File: src/rtl/scoreboard_pkg.sv
// Shared encodings for the cmd_id -> proc_id scoreboard.
//   op_e     : request opcode (lookup / insert / remove)
//   status_e : response status (ok / updated / miss / full)
//   idx_width: index width helper that never collapses to zero bits
package scoreboard_pkg;

    typedef enum logic [1:0] {
        OP_LOOKUP = 2'd0,
        OP_INSERT = 2'd1,
        OP_REMOVE = 2'd2
    } op_e;

    typedef enum logic [1:0] {
        ST_OK      = 2'd0,
        ST_UPDATED = 2'd1,
        ST_MISS    = 2'd2,
        ST_FULL    = 2'd3
    } status_e;

    // Width needed to index n items, minimum one bit.
    function automatic int unsigned idx_width(input int unsigned n);
        return (n > 1) ? $clog2(n) : 1;
    endfunction

endpackage

File: src/rtl/sb_scan_group.sv
// Combinational compare of one scan group (LANES entries) against a key.
//   i_key       : key being searched
//   i_keys      : cmd_id of each lane in the group
//   i_valid     : valid bit of each lane
//   o_hit       : some valid lane matches the key
//   o_hit_lane  : lowest matching lane
//   o_free      : some lane is invalid
//   o_free_lane : lowest invalid lane
module sb_scan_group
    import scoreboard_pkg::*;
#(
    parameter int unsigned LANES = 1,
    parameter int unsigned CMD_W = 8
) (
    input  logic [CMD_W-1:0]             i_key,
    input  logic [LANES-1:0][CMD_W-1:0]  i_keys,
    input  logic [LANES-1:0]             i_valid,
    output logic                         o_hit,
    output logic [idx_width(LANES)-1:0]  o_hit_lane,
    output logic                         o_free,
    output logic [idx_width(LANES)-1:0]  o_free_lane
);

    localparam int unsigned LW = idx_width(LANES);

    // Walk from the top lane down so the lowest matching lane is the last writer.
    always_comb begin
        o_hit       = 1'b0;
        o_hit_lane  = '0;
        o_free      = 1'b0;
        o_free_lane = '0;
        for (int i = int'(LANES) - 1; i >= 0; i--) begin
            if (i_valid[i] && (i_keys[i] == i_key)) begin
                o_hit      = 1'b1;
                o_hit_lane = LW'(i);
            end
            if (!i_valid[i]) begin
                o_free      = 1'b1;
                o_free_lane = LW'(i);
            end
        end
    end

endmodule

File: src/rtl/cmd_scoreboard.sv
// cmd_id -> proc_id scoreboard with lookup / insert / remove requests.
// Entries are scanned LANES at a time; a response strobe follows each accepted
// request unless a flush aborts it.
//   i_clk / i_rstn        : clock, synchronous active-low reset
//   i_flush               : clear all entries, abort in-flight request
//   i_req_*/o_req_ready   : request handshake (op, key, value)
//   o_rsp_*               : one-cycle response (status, hit, proc, index)
//   o_count/o_full/o_empty: occupancy
module cmd_scoreboard
    import scoreboard_pkg::*;
#(
    parameter int unsigned ENTRIES = 4,
    parameter int unsigned LANES   = 1,
    parameter int unsigned CMD_W   = 8,
    parameter int unsigned PROC_W  = 2
) (
    input  logic                            i_clk,
    input  logic                            i_rstn,
    input  logic                            i_flush,
    input  logic                            i_req_valid,
    output logic                            o_req_ready,
    input  op_e                             i_req_op,
    input  logic [CMD_W-1:0]                i_req_cmd,
    input  logic [PROC_W-1:0]               i_req_proc,
    output logic                            o_rsp_valid,
    output status_e                         o_rsp_status,
    output logic                            o_rsp_hit,
    output logic [PROC_W-1:0]               o_rsp_proc,
    output logic [idx_width(ENTRIES)-1:0]   o_rsp_idx,
    output logic [$clog2(ENTRIES+1)-1:0]    o_count,
    output logic                            o_full,
    output logic                            o_empty
);

    localparam int unsigned G     = ENTRIES / LANES;
    localparam int unsigned IDX_W = idx_width(ENTRIES);
    localparam int unsigned CNT_W = $clog2(ENTRIES + 1);
    localparam int unsigned GW    = idx_width(G);
    localparam int unsigned LW    = idx_width(LANES);

    localparam logic [1:0] S_IDLE = 2'd0;
    localparam logic [1:0] S_SCAN = 2'd1;
    localparam logic [1:0] S_RESP = 2'd2;

    typedef struct packed {
        logic [CMD_W-1:0]  cmd_id;
        logic [PROC_W-1:0] proc_id;
    } entry_t;

    if ((ENTRIES % LANES) != 0) begin : g_bad_cfg
        $error("cmd_scoreboard: ENTRIES (%0d) must be a multiple of LANES (%0d)", ENTRIES, LANES);
    end

    // Control state
    logic [1:0]          state_q, state_d;
    logic [GW-1:0]       ptr_q, ptr_d;
    op_e                 op_q, op_d;
    logic [CMD_W-1:0]    cmd_q, cmd_d;
    logic [PROC_W-1:0]   proc_q, proc_d;
    logic                hit_found_q, hit_found_d;
    logic [IDX_W-1:0]    hit_idx_q, hit_idx_d;
    logic                free_found_q, free_found_d;
    logic [IDX_W-1:0]    free_idx_q, free_idx_d;

    // Storage
    logic [ENTRIES-1:0]  valid_q, valid_d;
    entry_t              entries_q [ENTRIES];
    entry_t              entries_d [ENTRIES];
    logic [CNT_W-1:0]    count_q, count_d;

    // Response registers
    logic                rsp_valid_q, rsp_valid_d;
    status_e             rsp_status_q, rsp_status_d;
    logic                rsp_hit_q, rsp_hit_d;
    logic [PROC_W-1:0]   rsp_proc_q, rsp_proc_d;
    logic [IDX_W-1:0]    rsp_idx_q, rsp_idx_d;

    // Scan datapath
    logic [IDX_W-1:0]               grp_base;
    logic [LANES-1:0][CMD_W-1:0]    grp_keys;
    logic [LANES-1:0]               grp_valid;
    logic                           scan_hit;
    logic [LW-1:0]                  scan_hit_lane;
    logic                           scan_free;
    logic [LW-1:0]                  scan_free_lane;
    logic                           accept;
    logic                           last_grp;

    assign o_req_ready = (state_q == S_IDLE) && !i_flush && i_rstn;
    assign accept      = i_req_valid && o_req_ready;
    assign last_grp    = (ptr_q == GW'(G - 1));

    // Gather the group currently pointed at.
    always_comb begin
        grp_base = IDX_W'(32'(ptr_q) * LANES);
        for (int l = 0; l < int'(LANES); l++) begin
            grp_keys[l]  = entries_q[grp_base + IDX_W'(l)].cmd_id;
            grp_valid[l] = valid_q[grp_base + IDX_W'(l)];
        end
    end

    sb_scan_group #(
        .LANES (LANES),
        .CMD_W (CMD_W)
    ) u_scan (
        .i_key       (cmd_q),
        .i_keys      (grp_keys),
        .i_valid     (grp_valid),
        .o_hit       (scan_hit),
        .o_hit_lane  (scan_hit_lane),
        .o_free      (scan_free),
        .o_free_lane (scan_free_lane)
    );

    // Next-state, scan bookkeeping and response/update logic.
    always_comb begin
        state_d      = state_q;
        ptr_d        = ptr_q;
        op_d         = op_q;
        cmd_d        = cmd_q;
        proc_d       = proc_q;
        hit_found_d  = hit_found_q;
        hit_idx_d    = hit_idx_q;
        free_found_d = free_found_q;
        free_idx_d   = free_idx_q;
        valid_d      = valid_q;
        entries_d    = entries_q;
        count_d      = count_q;
        rsp_valid_d  = 1'b0;
        rsp_status_d = ST_OK;
        rsp_hit_d    = 1'b0;
        rsp_proc_d   = '0;
        rsp_idx_d    = '0;

        case (state_q)
            S_IDLE: begin
                if (accept) begin
                    op_d         = i_req_op;
                    cmd_d        = i_req_cmd;
                    proc_d       = i_req_proc;
                    ptr_d        = '0;
                    hit_found_d  = 1'b0;
                    hit_idx_d    = '0;
                    free_found_d = 1'b0;
                    free_idx_d   = '0;
                    state_d      = S_SCAN;
                end
            end

            S_SCAN: begin
                // Groups are visited in ascending order, so the first record is the lowest.
                if (scan_hit && !hit_found_q) begin
                    hit_found_d = 1'b1;
                    hit_idx_d   = grp_base + IDX_W'(scan_hit_lane);
                end
                if (scan_free && !free_found_q) begin
                    free_found_d = 1'b1;
                    free_idx_d   = grp_base + IDX_W'(scan_free_lane);
                end
                // Insert must see every group to rule out an existing copy of the key.
                if (((op_q != OP_INSERT) && scan_hit) || last_grp) begin
                    state_d = S_RESP;
                end else begin
                    ptr_d = ptr_q + GW'(1);
                end
            end

            S_RESP: begin
                state_d     = S_IDLE;
                rsp_valid_d = 1'b1;
                case (op_q)
                    OP_LOOKUP: begin
                        if (hit_found_q) begin
                            rsp_status_d = ST_OK;
                            rsp_hit_d    = 1'b1;
                            rsp_proc_d   = entries_q[hit_idx_q].proc_id;
                            rsp_idx_d    = hit_idx_q;
                        end else begin
                            rsp_status_d = ST_MISS;
                        end
                    end
                    OP_INSERT: begin
                        if (hit_found_q) begin
                            entries_d[hit_idx_q].proc_id = proc_q;
                            rsp_status_d = ST_UPDATED;
                            rsp_hit_d    = 1'b1;
                            rsp_idx_d    = hit_idx_q;
                        end else if (free_found_q) begin
                            entries_d[free_idx_q].cmd_id  = cmd_q;
                            entries_d[free_idx_q].proc_id = proc_q;
                            valid_d[free_idx_q]           = 1'b1;
                            count_d      = count_q + CNT_W'(1);
                            rsp_status_d = ST_OK;
                            rsp_idx_d    = free_idx_q;
                        end else begin
                            rsp_status_d = ST_FULL;
                        end
                    end
                    OP_REMOVE: begin
                        if (hit_found_q) begin
                            valid_d[hit_idx_q] = 1'b0;
                            count_d      = count_q - CNT_W'(1);
                            rsp_status_d = ST_OK;
                            rsp_hit_d    = 1'b1;
                            rsp_idx_d    = hit_idx_q;
                        end else begin
                            rsp_status_d = ST_MISS;
                        end
                    end
                    default: begin
                        rsp_status_d = ST_MISS;
                    end
                endcase
            end

            default: begin
                state_d = S_IDLE;
            end
        endcase

        // Flush wins over everything, including a response about to be issued.
        if (i_flush) begin
            state_d      = S_IDLE;
            valid_d      = '0;
            count_d      = '0;
            rsp_valid_d  = 1'b0;
            rsp_status_d = ST_OK;
            rsp_hit_d    = 1'b0;
            rsp_proc_d   = '0;
            rsp_idx_d    = '0;
        end
    end

    // Control, valid bits, occupancy and response registers.
    always_ff @(posedge i_clk) begin
        if (!i_rstn) begin
            state_q      <= S_IDLE;
            ptr_q        <= '0;
            op_q         <= OP_LOOKUP;
            cmd_q        <= '0;
            proc_q       <= '0;
            hit_found_q  <= 1'b0;
            hit_idx_q    <= '0;
            free_found_q <= 1'b0;
            free_idx_q   <= '0;
            valid_q      <= '0;
            count_q      <= '0;
            rsp_valid_q  <= 1'b0;
            rsp_status_q <= ST_OK;
            rsp_hit_q    <= 1'b0;
            rsp_proc_q   <= '0;
            rsp_idx_q    <= '0;
        end else begin
            state_q      <= state_d;
            ptr_q        <= ptr_d;
            op_q         <= op_d;
            cmd_q        <= cmd_d;
            proc_q       <= proc_d;
            hit_found_q  <= hit_found_d;
            hit_idx_q    <= hit_idx_d;
            free_found_q <= free_found_d;
            free_idx_q   <= free_idx_d;
            valid_q      <= valid_d;
            count_q      <= count_d;
            rsp_valid_q  <= rsp_valid_d;
            rsp_status_q <= rsp_status_d;
            rsp_hit_q    <= rsp_hit_d;
            rsp_proc_q   <= rsp_proc_d;
            rsp_idx_q    <= rsp_idx_d;
        end
    end

    // Key/value storage; contents are only meaningful under a valid bit.
    always_ff @(posedge i_clk) begin
        entries_q <= entries_d;
    end

    assign o_rsp_valid  = rsp_valid_q;
    assign o_rsp_status = rsp_status_q;
    assign o_rsp_hit    = rsp_hit_q;
    assign o_rsp_proc   = rsp_proc_q;
    assign o_rsp_idx    = rsp_idx_q;
    assign o_count      = count_q;
    assign o_full       = (count_q == CNT_W'(ENTRIES));
    assign o_empty      = (count_q == '0);

endmodule

File: config.mk
export PLATFORM = ihp-sg13g2
export DESIGN_NAME = cmd_scoreboard
export DESIGN_NICKNAME = d
export VERILOG_FILES = /design/src/rtl/scoreboard_pkg.sv /design/src/rtl/sb_scan_group.sv /design/src/rtl/cmd_scoreboard.sv
export SDC_FILE = /design/constraint.sdc
export NUM_CORES = 1
export LEC_CHECK = 0
export ABC_CLOCK_PERIOD_IN_PS = 1720
export BUFFER_PORTS_ARGS = -buffer_cell sg13g2_buf_4
export CAP_MARGIN = 10
export CORE_ASPECT_RATIO = 1.2
export CORE_UTILIZATION = 35
export DETAILED_ROUTE_END_ITERATION = 16
export PLACE_DENSITY = 0.57
export SYNTH_ARGS = -nofsm -noshare
export SYNTH_HDL_FRONTEND = slang
export SYNTH_SLANG_ARGS = --single-unit
File: constraint.sdc
create_clock -name i_clk -period 1.72 [get_ports i_clk]
set_clock_uncertainty 0.1 [all_clocks]
set_input_delay 0.344 -clock i_clk [delete_from_list [all_inputs] [get_ports i_clk]]
set_output_delay 0.344 -clock i_clk [all_outputs]
set_load 0.03 [all_outputs]
==> results.md, run 1 <==
* Area growth from synthesis to layout at 24.95%
* Data arrival, critical path at about 1.6 ns
* Number of max-fanout violations in the final report at 1
* Cts bufs inserted at 17
* Clock tree from TritonCTS: built
* Standby leakage power at between 0.7 and 0.8 uW
* Sum of negative setup slack at 0 ns
* Buffers from clock root to sink, at most at 2
* Violations in the final reports: fanout limit
* Post-CTS repair timing setup buffer count at 0
* Category of the most critical setup path: reg2reg
* Tightest hold margin at 0.1238 ns
* Part of the cycle the worst path needs at between 90% and 100%
* Tightest slew margin relative to the limit at approximately 89%
* Antenna diodes at 0
* Routed Wire Length at 11880 um
* Clock power frac at a little over two fifths
* Tap cell instance count at 0
* Clock tree root buffer cell: buf_8
* Via count of the first global-routing pass at 2754
* Routed len/inst at 25.48 um
* # clock sinks at 77
* Total of endpoints with negative setup slack in the final report at 0
* Average footprint of a synthesized cell at 20.74 um2
* Register-to-Register Path Depth at 7
* # hold bufs at CTS at 0
* DRC viols at 0
* Sequential share of the synthesized area at 54.96%
* IO Pins at 30
* Fmax at between 0.6 and 0.7 GHz
* Worst Setup Start Kind: flip-flop
* DP Wirelength at roughly 9000 um
* Violation count after the first detailed-routing iteration at around 110
* Detailed Routing Iterations Pass 1 at 4
* CP Launch Point: ptr_q[0]
* Peak fanout along the critical path at 7
* Clock insertion delay at the later pin of the skew report at a little under 0.3 ns
* Count of unique library cells instantiated by Yosys at 34
* X dimension of the die at around 160 um
* Required time of the critical path at between 1.5 and 2 ns
* Worst setup EP type: flip-flop
* Number of antenna violations at the first check in global routing at 0
* Worst reg2reg startpoint: ptr_q[0]
* Synthesized cell area at ~6900 um2
* Final-report hold violation count at 0
* Clock period minus final worst setup slack at roughly 1.6 ns
* Antenna-violating nets left at 0
* Post-Syn Instances at 331
* Remaining Overflow, GRT at 0
* Max-cap violations at 0
* Largest net degree at the start of global routing at 17
* Outcome: complete, but fails checks
* DIE AREA at 30680 um2
* Timing endpoint of the critical path: hit_idx_q[0]
* Final Max Slew Viols at 0
* Global placer's final weighted congestion at ~0.46
* Sw power at between 600 and 700 uW
* Die H at about 190 um
* Effective utilization at floorplan at approximately 36%
* Overall fraction of global-route tracks in use at around 5.6%
* Core utilization of the finished layout at 44.59%
* # rows at 40
* Number of levels the H-tree was split into at 4
* Worst min-delay path class: in2reg
* Reg2Reg Setup Slack at approximately 0.15 ns
* Worst IR Drop VDD at between 5 and 6 mV
* Tightest Pin Transition at around 0.27 ns
* Number of port buffers at 29
* Combinational share of power at ~2.4%
* Number of warning messages in the yosys log at 1
* Global-route wire length before repair at roughly 19000 um
* Seq pwr share at 54.0%
* Switching Fraction at between 10% and 20%
* Crit Reg-Reg Endpoint: hit_idx_q[0]
* Vias per cell at between 5 and 6
* Vias at roughly 2600
* P per Cell Area at between 500 and 600 nW/um2
* Clock-pin slew reported for the worst setup and hold paths after clock tree synthesis at roughly 0.03 ns
* Unrepaired setup endpoints after global routing: false
* Cell internal power dissipation at roughly 3900 uW
* Synthesized flop and latch total at 77
* Nets@finish at about 480
* Layout cell share with drive strength beyond 1 at between 10% and 20%
* Core area at 19230 um2
* Resize count post-CTS at 0
sequential cells by signal, indices dropped and copies added (netlist names), 2 cells and up:
register / cells
entries_q: 40
cmd_q: 8
valid_q: 4
o_count: 3
free_idx_q: 2
hit_idx_q: 2
o_rsp_idx: 2
o_rsp_proc: 2
o_rsp_status: 2
op_q: 2
proc_q: 2
ptr_q: 2
state_q: 2
logic make-up after synthesis:
logic type      count (synthesis)  synth area share [%]
simple gates                  115                 14.91
flops                          77                 54.96
mux                            53                 16.63
compound gates                 51                 6.950
buf+inv                        21                 3.701
xor+xnor                       13                 2.749
other cells                     1                0.1057
synthesized netlist by cell type:
| cell type | n | share of area, % |
|---|---|---|
| dfrbpq_1 | 77 | 55 |
| mux2_1 | 44 | 12 |
| a21oi_1 | 28 | 3.7 |
| nand2_1 | 27 | 2.9 |
| nor2_1 | 18 | 1.9 |
| nand3_1 | 17 | 2.2 |
| o21ai_1 | 17 | 2.2 |
| nand2b_1 | 14 | 1.9 |
| and2_1 | 12 | 1.6 |
| mux4_1 | 9 | 5.0 |
| buf_1 | 8 | 0.85 |
| xnor2_1 | 7 | 1.5 |
| nor3_1 | 6 | 0.79 |
| xor2_1 | 6 | 1.3 |
| inv_1 | 5 | 0.40 |
| a22oi_1 | 4 | 0.63 |
| nand3b_1 | 4 | 0.74 |
| nor2b_1 | 4 | 0.53 |
| buf_4 | 3 | 0.63 |
| buf_8 | 3 | 1.0 |
| a21o_1 | 2 | 0.37 |
| and3_1 | 2 | 0.37 |
| nand4_1 | 2 | 0.32 |
| or2_1 | 2 | 0.26 |
| and4_1 | 1 | 0.21 |
| buf_16 | 1 | 0.66 |
| buf_2 | 1 | 0.13 |
| nor2_2 | 1 | 0.16 |
| nor2b_2 | 1 | 0.19 |
| nor3_2 | 1 | 0.24 |
| nor4_1 | 1 | 0.16 |
| nor4_2 | 1 | 0.32 |
| or3_1 | 1 | 0.19 |
| tiehi | 1 | 0.11 |
cells in the final DEF, fill, tap and decap left out, drive strengths merged, types with 4 or more instances in the layout:
cell / instances
dfrbpq: 77
and2: 12
inv: 8
nand3: 17
nor2b: 5
mux2: 44
a22oi: 4
mux4: 9
nand3b: 4
nand2: 27
nor3: 7
buf: 72
xnor2: 7
nand2b: 14
nor2: 19
a21oi: 28
o21ai: 17
tiehi: 77
xor2: 6
worst min-delay path by stage:
stage / start / end / slack (ns) / cells past startpoint
3_5_place_dp: entries_q[37] / entries_q[37] / 0.21 / 1
5_1_grt: i_req_proc[1] / proc_q[1] / 0.10 / 3
2_1_floorplan: valid_q[0] / valid_q[0] / 0.19 / 2
3_3_place_gp: entries_q[8] / entries_q[8] / 0.21 / 1
6_report: i_rstn / hit_found_q / 0.12 / 2
4_1_cts: i_req_proc[1] / proc_q[1] / 0.1 / 3
per-stage QoR:
stage / cell area, um2 / total power [uW] / setup WS, ns / std cells
floorplan: 7415 / 2537 / 0.3674 / 407
global placement: 7809 / 2577 / 0.07143 / 446
detailed placement: 7809 / 2578 / 0.04493 / 446
CTS: 8575 / 4577 / 0.01626 / 466
global route: 8577 / 4660 / 0.02823 / 466
finish: 8577 / 4536 / 0.1480 / 466
layer usage:
layer	global-route usage, %	up-vias	routed length (um)
Metal3	8.193	48	4871
Metal5	0	-	0
Metal4	0.04366	0	306
Metal1	-	1425	-
Metal2	14.70	1162	6698
area by class of cell:
type,instances,area (um2)
Clock inverter,3,16.33
Fill cell,1143,10660
Tie cell,77,558.8
Timing Repair Buffer,55,620.5
Clock buffer,17,749.3
Multi-Input combinational cell,232,2830
Sequential cell,77,3774
Inverter,5,27.22
power by group through the flow:
| stage | sequential, uW | clock [uW] | combinational [uW] |
|---|---|---|---|
| 5_1_grt | 2450 | 2090 | 120 |
| 4_1_cts | 2450 | 2020 | 107 |
| 6_report | 2450 | 1980 | 108 |
| 2_1_floorplan | 2470 | 0 | 70.1 |
| 3_3_place_gp | 2470 | 0 | 105 |
| 3_5_place_dp | 2470 | 0 | 106 |
critical path: stages (launching register included):
cell and delay, ns:
dfrbpq_2 0.27, buf_1 0.16, mux4_1 0.25, xnor2_1 0.11, nand3b_1 0.12, a21oi_1 0.17, nand4_1 0.16, a21oi_1 0.11
No activity file was read; power rests on OpenSTA's default activity.
==> run 2, diff against run 1 <==
--- a/config.mk
+++ b/config.mk
@@ -11,7 +11,7 @@
 export CORE_ASPECT_RATIO = 1.2
 export CORE_UTILIZATION = 35
 export DETAILED_ROUTE_END_ITERATION = 16
-export PLACE_DENSITY = 0.57
+export PLACE_DENSITY_LB_ADDON = 0.12
 export SYNTH_ARGS = -nofsm -noshare
 export SYNTH_HDL_FRONTEND = slang
 export SYNTH_SLANG_ARGS = --single-unit
==> run 2 against run 1 <==
The flow still finishes with violations (fanout limit). Cell area unchanged. Combinational power about the same. Clock power about the same. Critical path type unchanged. Highest routed layer unchanged. First-iteration DRC count increased by 54%.
==> results.md, run 2 (synthesis gave the netlist of run 1 again) <==
* Outcome: complete, but fails checks
* Violations in the final reports: fanout limit
* Remaining Overflow, GRT at 0
* DP Wirelength at approximately 9000 um
* Post-layout instance area at around 8600 um2
* Standby leakage power at 0.7142 uW
* Global-route wire length before repair at between 15000 and 20000 um
* Largest net degree at the start of global routing at 17
* Category of the most critical setup path: reg2reg
* Layout cell share with drive strength beyond 1 at ~12%
* Worst Setup Start Kind: flip-flop
* Nets@finish at between 400 and 500
* Required time of the critical path at 1.78 ns
* Tightest Pin Transition at between 0.2 and 0.3 ns
* Number of max-fanout violations in the final report at 1
* Top library cells by usage in the layout, fill and taps aside: tiehi, dfrbpq_1, mux2_1
* Clock insertion delay at the later pin of the skew report at roughly 0.29 ns
* Worst setup EP type: flip-flop
* Reg2Reg Setup Slack at about 0.17 ns
* Die H at 188.4 um
* DIE AREA at approximately 30000 um2
* Violation count after the first detailed-routing iteration at 165
* Data arrival, critical path at 1.61 ns
* Area growth from synthesis to layout at 24.95%
* Post-CTS repair timing setup buffer count at 0
* IO Pins at 30
* Clock tree from TritonCTS: built
* Peak fanout along the critical path at 6
* P per Cell Area at 529.9 nW/um2
* # rows at 40
* Total of endpoints with negative setup slack in the final report at 0
* Metal4 wirelength from detailed routing at about 220 um
* Number of levels the H-tree was split into at 4
* Register-to-Register Path Depth at 7
* Global placer's final weighted congestion at approximately 0.45
* Routed Wire Length at 11950 um
* Worst IR Drop VDD at between 10 and 15 mV
* Hold Path Stages at 2
* Cts bufs inserted at 17
* X dimension of the die at between 150 and 200 um
* Crit Reg-Reg Endpoint: hit_idx_q[1]
* CP Launch Point: ptr_q[0]
* Largest register by flop count: entries_q
* Unrepaired setup endpoints after global routing: false
* Sum of negative setup slack at 0 ns
* Final Max Slew Viols at 0
* Core area at roughly 19000 um2
* Clock period minus final worst setup slack at around 1.5 ns
* Most common cell after layout, fill and taps aside: tiehi
* Worst reg2reg startpoint: ptr_q[0]
* Clock tree root buffer cell: buf_8
* Timing endpoint of the critical path: hit_idx_q[1]
* Fmax at 0.6466 GHz
* Placement-stage worst setup slack at 0.02874 ns
* Tightest slew margin relative to the limit at between 80 and 90%
* Vias at approximately 2700
* Placed Instance Area at approximately 7800 um2
* Detailed Routing Iterations Pass 1 at 4
* Registers with the most flip-flops: entries_q x40, cmd_q x8, valid_q x4
* Routed len/inst at ~26 um
* # clock sinks at 77
* Buffers from clock root to sink, at most at 2
* Via count of the first global-routing pass at about 2800
* Effective utilization at floorplan at 35.69%
* Overall fraction of global-route tracks in use at approximately 5.6%
* Length of routed Metal3 wiring at around 5300 um
* Number of port buffers at 29
* Part of the cycle the worst path needs at approximately nine tenths
* Flip-flop count of the largest register after layout at 40
* Antenna-violating nets left at 0
* Max-cap violations at 0
* Post-route setup slack at around 0.17 ns
* Worst min-delay path class: in2reg
* Clock-pin slew reported for the worst setup and hold paths after clock tree synthesis at about 0.03 ns
* Number of antenna violations at the first check in global routing at 0
* DRC viols at 0
* Vias per cell at 5.714
* Final-report hold violation count at 0
* Wl on Metal2 at between 6000 and 7000 um
* Antenna diodes at 0
* Tap cell instance count at 0
## run 2: cell types whose count changed in the layout (fill, tap and decap cells not counted)
| cell | delta |
|---|---|
| buf_4 | +1 |
| buf_1 | -2 |
## run 2: critical path: stages, from the launching register on
cell      delay, ns
dfrbpq_2       0.26
buf_2          0.17
mux4_1         0.21
o21ai_1        0.11
nand3b_1       0.16
a21oi_1        0.17
nand4_1        0.13
a21oi_1        0.10
## run 2: layer usage
metal | vias to the layer above | global-route usage (%) | share of wire (%)
Metal1 | 1430 | - | -
Metal2 | 1191 | 13.74 | 54
Metal3 | 36 | 8.950 | 44
Metal4 | 0 | 0.05822 | 1.9
Metal5 | - | 0 | 0
## run 2: final cells by class
class / count / area, um2
Clock buffer: 17 / 749.3
Clock inverter: 3 / 16.33
Fill cell: 1144 / 10660
Inverter: 5 / 27.22
Multi-Input combinational cell: 232 / 2830
Sequential cell: 77 / 3774
Tie cell: 77 / 558.8
Timing Repair Buffer: 54 / 620.5
## run 2: what timing repair did
item / 4_1_cts / 5_1_grt
hold buffers: 0 / 0
setup endpoints to repair: 0 / 7
resized for setup: 0 / 3
## run 2: worst min path at each step
stage                  startpoint       endpoint  slack (ns)
floorplan              valid_q[0]     valid_q[0]        0.19
global placement     entries_q[9]   entries_q[9]        0.21
detailed placement  entries_q[33]  entries_q[33]        0.21
CTS                        i_rstn    hit_found_q        0.09
global route               i_rstn    hit_found_q         0.1
finish                     i_rstn    hit_found_q        0.12
## run 2: through the flow
| step | hold WS [ns] | instances | utilization (%) | total power (uW) |
|---|---|---|---|---|
| 3_3_place_gp | 0.2085 | 445 | 40.58 | 2577 |
| 3_5_place_dp | 0.2095 | 445 | 40.58 | 2578 |
| 2_1_floorplan | 0.1891 | 407 | - | 2537 |
| 5_1_grt | 0.09844 | 465 | 44.59 | 4663 |
| 4_1_cts | 0.09067 | 465 | 44.57 | 4581 |
| 6_report | 0.1198 | 465 | 44.59 | 4545 |
## run 2: report_power, final
group / total [uW] / internal [uW] / switching (uW)
combinational: 109 / 45.0 / 64.0
sequential: 2450 / 2440 / 10.7
clock: 1990 / 1390 / 591
total: 4540 / 3880 / 666
==> run 3, diff against run 2 <==
==> constraint.sdc (replaced) <==
create_clock -name i_clk -period 1.72 [get_ports i_clk]
set_clock_uncertainty 0.1 [all_clocks]
set_input_delay 0 -clock i_clk [delete_from_list [all_inputs] [get_ports i_clk]]
set_output_delay 0 -clock i_clk [all_outputs]
set_load 0.03 [all_outputs]
==> run 3 against run 2 <==
The run still ends with fanout limit unresolved. Global-route usage increased by 0.22 points. Power increased by 0.56%. Utilization increased by 1.6 points. Non-clock buffer count increased by 17. Critical path depth unchanged. First-iteration DRC count decreased by 39%. Final cell count increased by 3.7%. Via count increased by 0.60%. Critical path type unchanged. Largest power group unchanged. Highest routed layer unchanged.
==> results.md, run 3 (synthesis gave the netlist of run 1 again) <==
* Placed Instance Area at between 7000 and 8000 um2
* Worst min-delay path class: in2reg
* Layout cell share with drive strength beyond 1 at between 10% and 20%
* Routed Wire Length at 12280 um
* Slowest library cell on the worst path: dfrbpq_2
* Tightest slew margin relative to the limit at between 90% and 100%
* DP Wirelength at ~9200 um
* Tightest Pin Transition at 0.2504 ns
* Most common cell after layout, fill and taps aside: tiehi
* Nets@finish at slightly below 500
* Number of port buffers at 29
* Number of levels the H-tree was split into at 4
* Clock tree from TritonCTS: built
* Fmax at roughly 0.65 GHz
* Clock insertion delay at the later pin of the skew report at 0.30 ns
* Global-route wire length before repair at 19460 um
* Detailed Routing Iterations Pass 1 at 4
* Violation count after the first detailed-routing iteration at between 100 and 150
* Vias at 2673
* Effective utilization at floorplan at 35.69%
* Overall fraction of global-route tracks in use at between 5 and 6%
* Final Max Slew Viols at 0
* Tap cell instance count at 0
* Largest register by flop count: entries_q
* Top library cells by usage in the layout, fill and taps aside: tiehi, dfrbpq_1, mux2_1
* Outcome: complete, but fails checks
* Number of antenna violations at the first check in global routing at 0
* Sum of negative setup slack at 0 ns
* DIE AREA at a little over 30000 um2
* Timing endpoint of the critical path: hit_idx_q[1]
* Largest net degree at the start of global routing at 17
* Post-CTS repair timing setup buffer count at 0
* IO Pins at 30
* Data arrival, critical path at between 1.5 and 2 ns
* Worst setup EP type: flip-flop
* Registers with the most flip-flops: entries_q x40, cmd_q x8, valid_q x4
* Final-report hold violation count at 0
* Fin cells at around 480
* X dimension of the die at approximately 160 um
* Max-cap violations at 0
* P per Cell Area at 514.7 nW/um2
* Wl on Metal2 at ~6800 um
* Antenna diodes at 0
* Core area at roughly 19000 um2
* Standby leakage power at 0.7075 uW
* Antenna-violating nets left at 0
* Metal4 wirelength from detailed routing at 253 um
* Die H at ~190 um
* Register-to-Register Path Depth at 7
* Global placer's final weighted congestion at between 0.4 and 0.5
* Clock-pin slew reported for the worst setup and hold paths after clock tree synthesis at about 0.030 ns
* Vias per cell at ~5.5
* Part of the cycle the worst path needs at between 80% and 90%
* Worst IR Drop VDD at 13.79 mV
* Area growth from synthesis to layout at 29.37%
* Via count of the first global-routing pass at between 2000 and 3000
* Clock period minus final worst setup slack at 1.545 ns
* Library cell appearing most often on the critical path: a21oi_1
* Clock tree root buffer cell: buf_8
* Delay of the slowest critical-path stage at 0.26 ns
* Remaining Overflow, GRT at 0
* Total placed cells including tap cells at ~440
* Cts bufs inserted at 17
* Buffers from clock root to sink, at most at 2
* # rows at 40
* Peak fanout along the critical path at 6
* Worst reg2reg startpoint: ptr_q[0]
* Routed len/inst at ~25 um
* Total of endpoints with negative setup slack in the final report at 0
* Post-layout instance area at a little under 9000 um2
* Crit Reg-Reg Endpoint: hit_idx_q[1]
* # clock sinks at 77
* Reg2Reg Setup Slack at 0.17 ns
* Violations in the final reports: fanout limit
* DRC viols at 0
* CP Launch Point: ptr_q[0]
* Number of max-fanout violations in the final report at 1
* Unrepaired setup endpoints after global routing: false
* Worst Setup Start Kind: flip-flop
* Required time of the critical path at between 1.5 and 2 ns
* Cell-by-cell listing of the critical path: buf_1, mux4_1, xnor2_1, nand3b_1, a21oi_1, nand4_1, a21oi_1
* Flip-flop count of the largest register after layout at 40
* Length of routed Metal3 wiring at about 5200 um
* Category of the most critical setup path: reg2reg
[run 3: repair_timing]
| action | in CTS | in global routing |
|---|---|---|
| resized for setup | 0 | 2 |
| setup endpoints to repair | 0 | 4 |
| hold buffers | 19 | 0 |
| hold endpoints to repair | 19 | 0 |
[run 3: how the worst min path moves through the flow]
| stage | startpoint | to | slack (ns) | depth (start not counted) |
|---|---|---|---|---|
| 6_report | i_req_cmd[5] | cmd_q[5] | 0.16 | 4 |
| 5_1_grt | i_req_proc[0] | proc_q[0] | 0.14 | 4 |
| 4_1_cts | i_req_proc[0] | proc_q[0] | 0.14 | 4 |
| 3_5_place_dp | i_rstn | hit_found_q | 0.08 | 2 |
| 3_3_place_gp | i_rstn | hit_found_q | 0.07 | 2 |
| 2_1_floorplan | i_rstn | hit_found_q | -0.01 | 1 |
[run 3: layout make-up]
cell class	instances	area (um2)
multi-input cells	232	2830
tie cells	77	558.8
repair buffers	71	923.5
clock buffers	17	749.3
inverters	5	27.22
clock inverters	3	16.33
fillers	1107	10350
flip-flops and latches	77	3774
[run 3: metal layers]
metal	GRT usage, %	vias to the layer above	part of all wire, %
Metal5	0	-	0
Metal4	0	0	2.1
Metal3	9.065	38	43
Metal2	14.64	1175	55
Metal1	-	1460	-
[run 3: per-stage QoR]
step	util (%)	setup slack [ns]	hold WS [ns]	power [uW]
floorplan	-	0.3674	-0.01346	2537
global placement	40.56	0.08313	0.07316	2576
detailed placement	40.56	0.07110	0.07618	2576
CTS	46.15	0.03355	0.1421	4609
global route	46.17	0.02110	0.1432	4690
finish	46.17	0.1750	0.1565	4570
[run 3: worst max-delay path, delay by kind of cell (launching register included)]
kind / cells / cell delay [ns]
AO/OA/AOI/OAI: 2 / 0.28
flip-flops: 1 / 0.26
multiplexers: 1 / 0.26
AND/OR/NAND/NOR: 2 / 0.26
buffers and inverters: 1 / 0.15
XOR/XNOR: 1 / 0.10
[run 3: where the power goes]
part	switching (uW)	internal [uW]
registers	11.0	2440
logic	66.9	64.5
clock network	594	1400
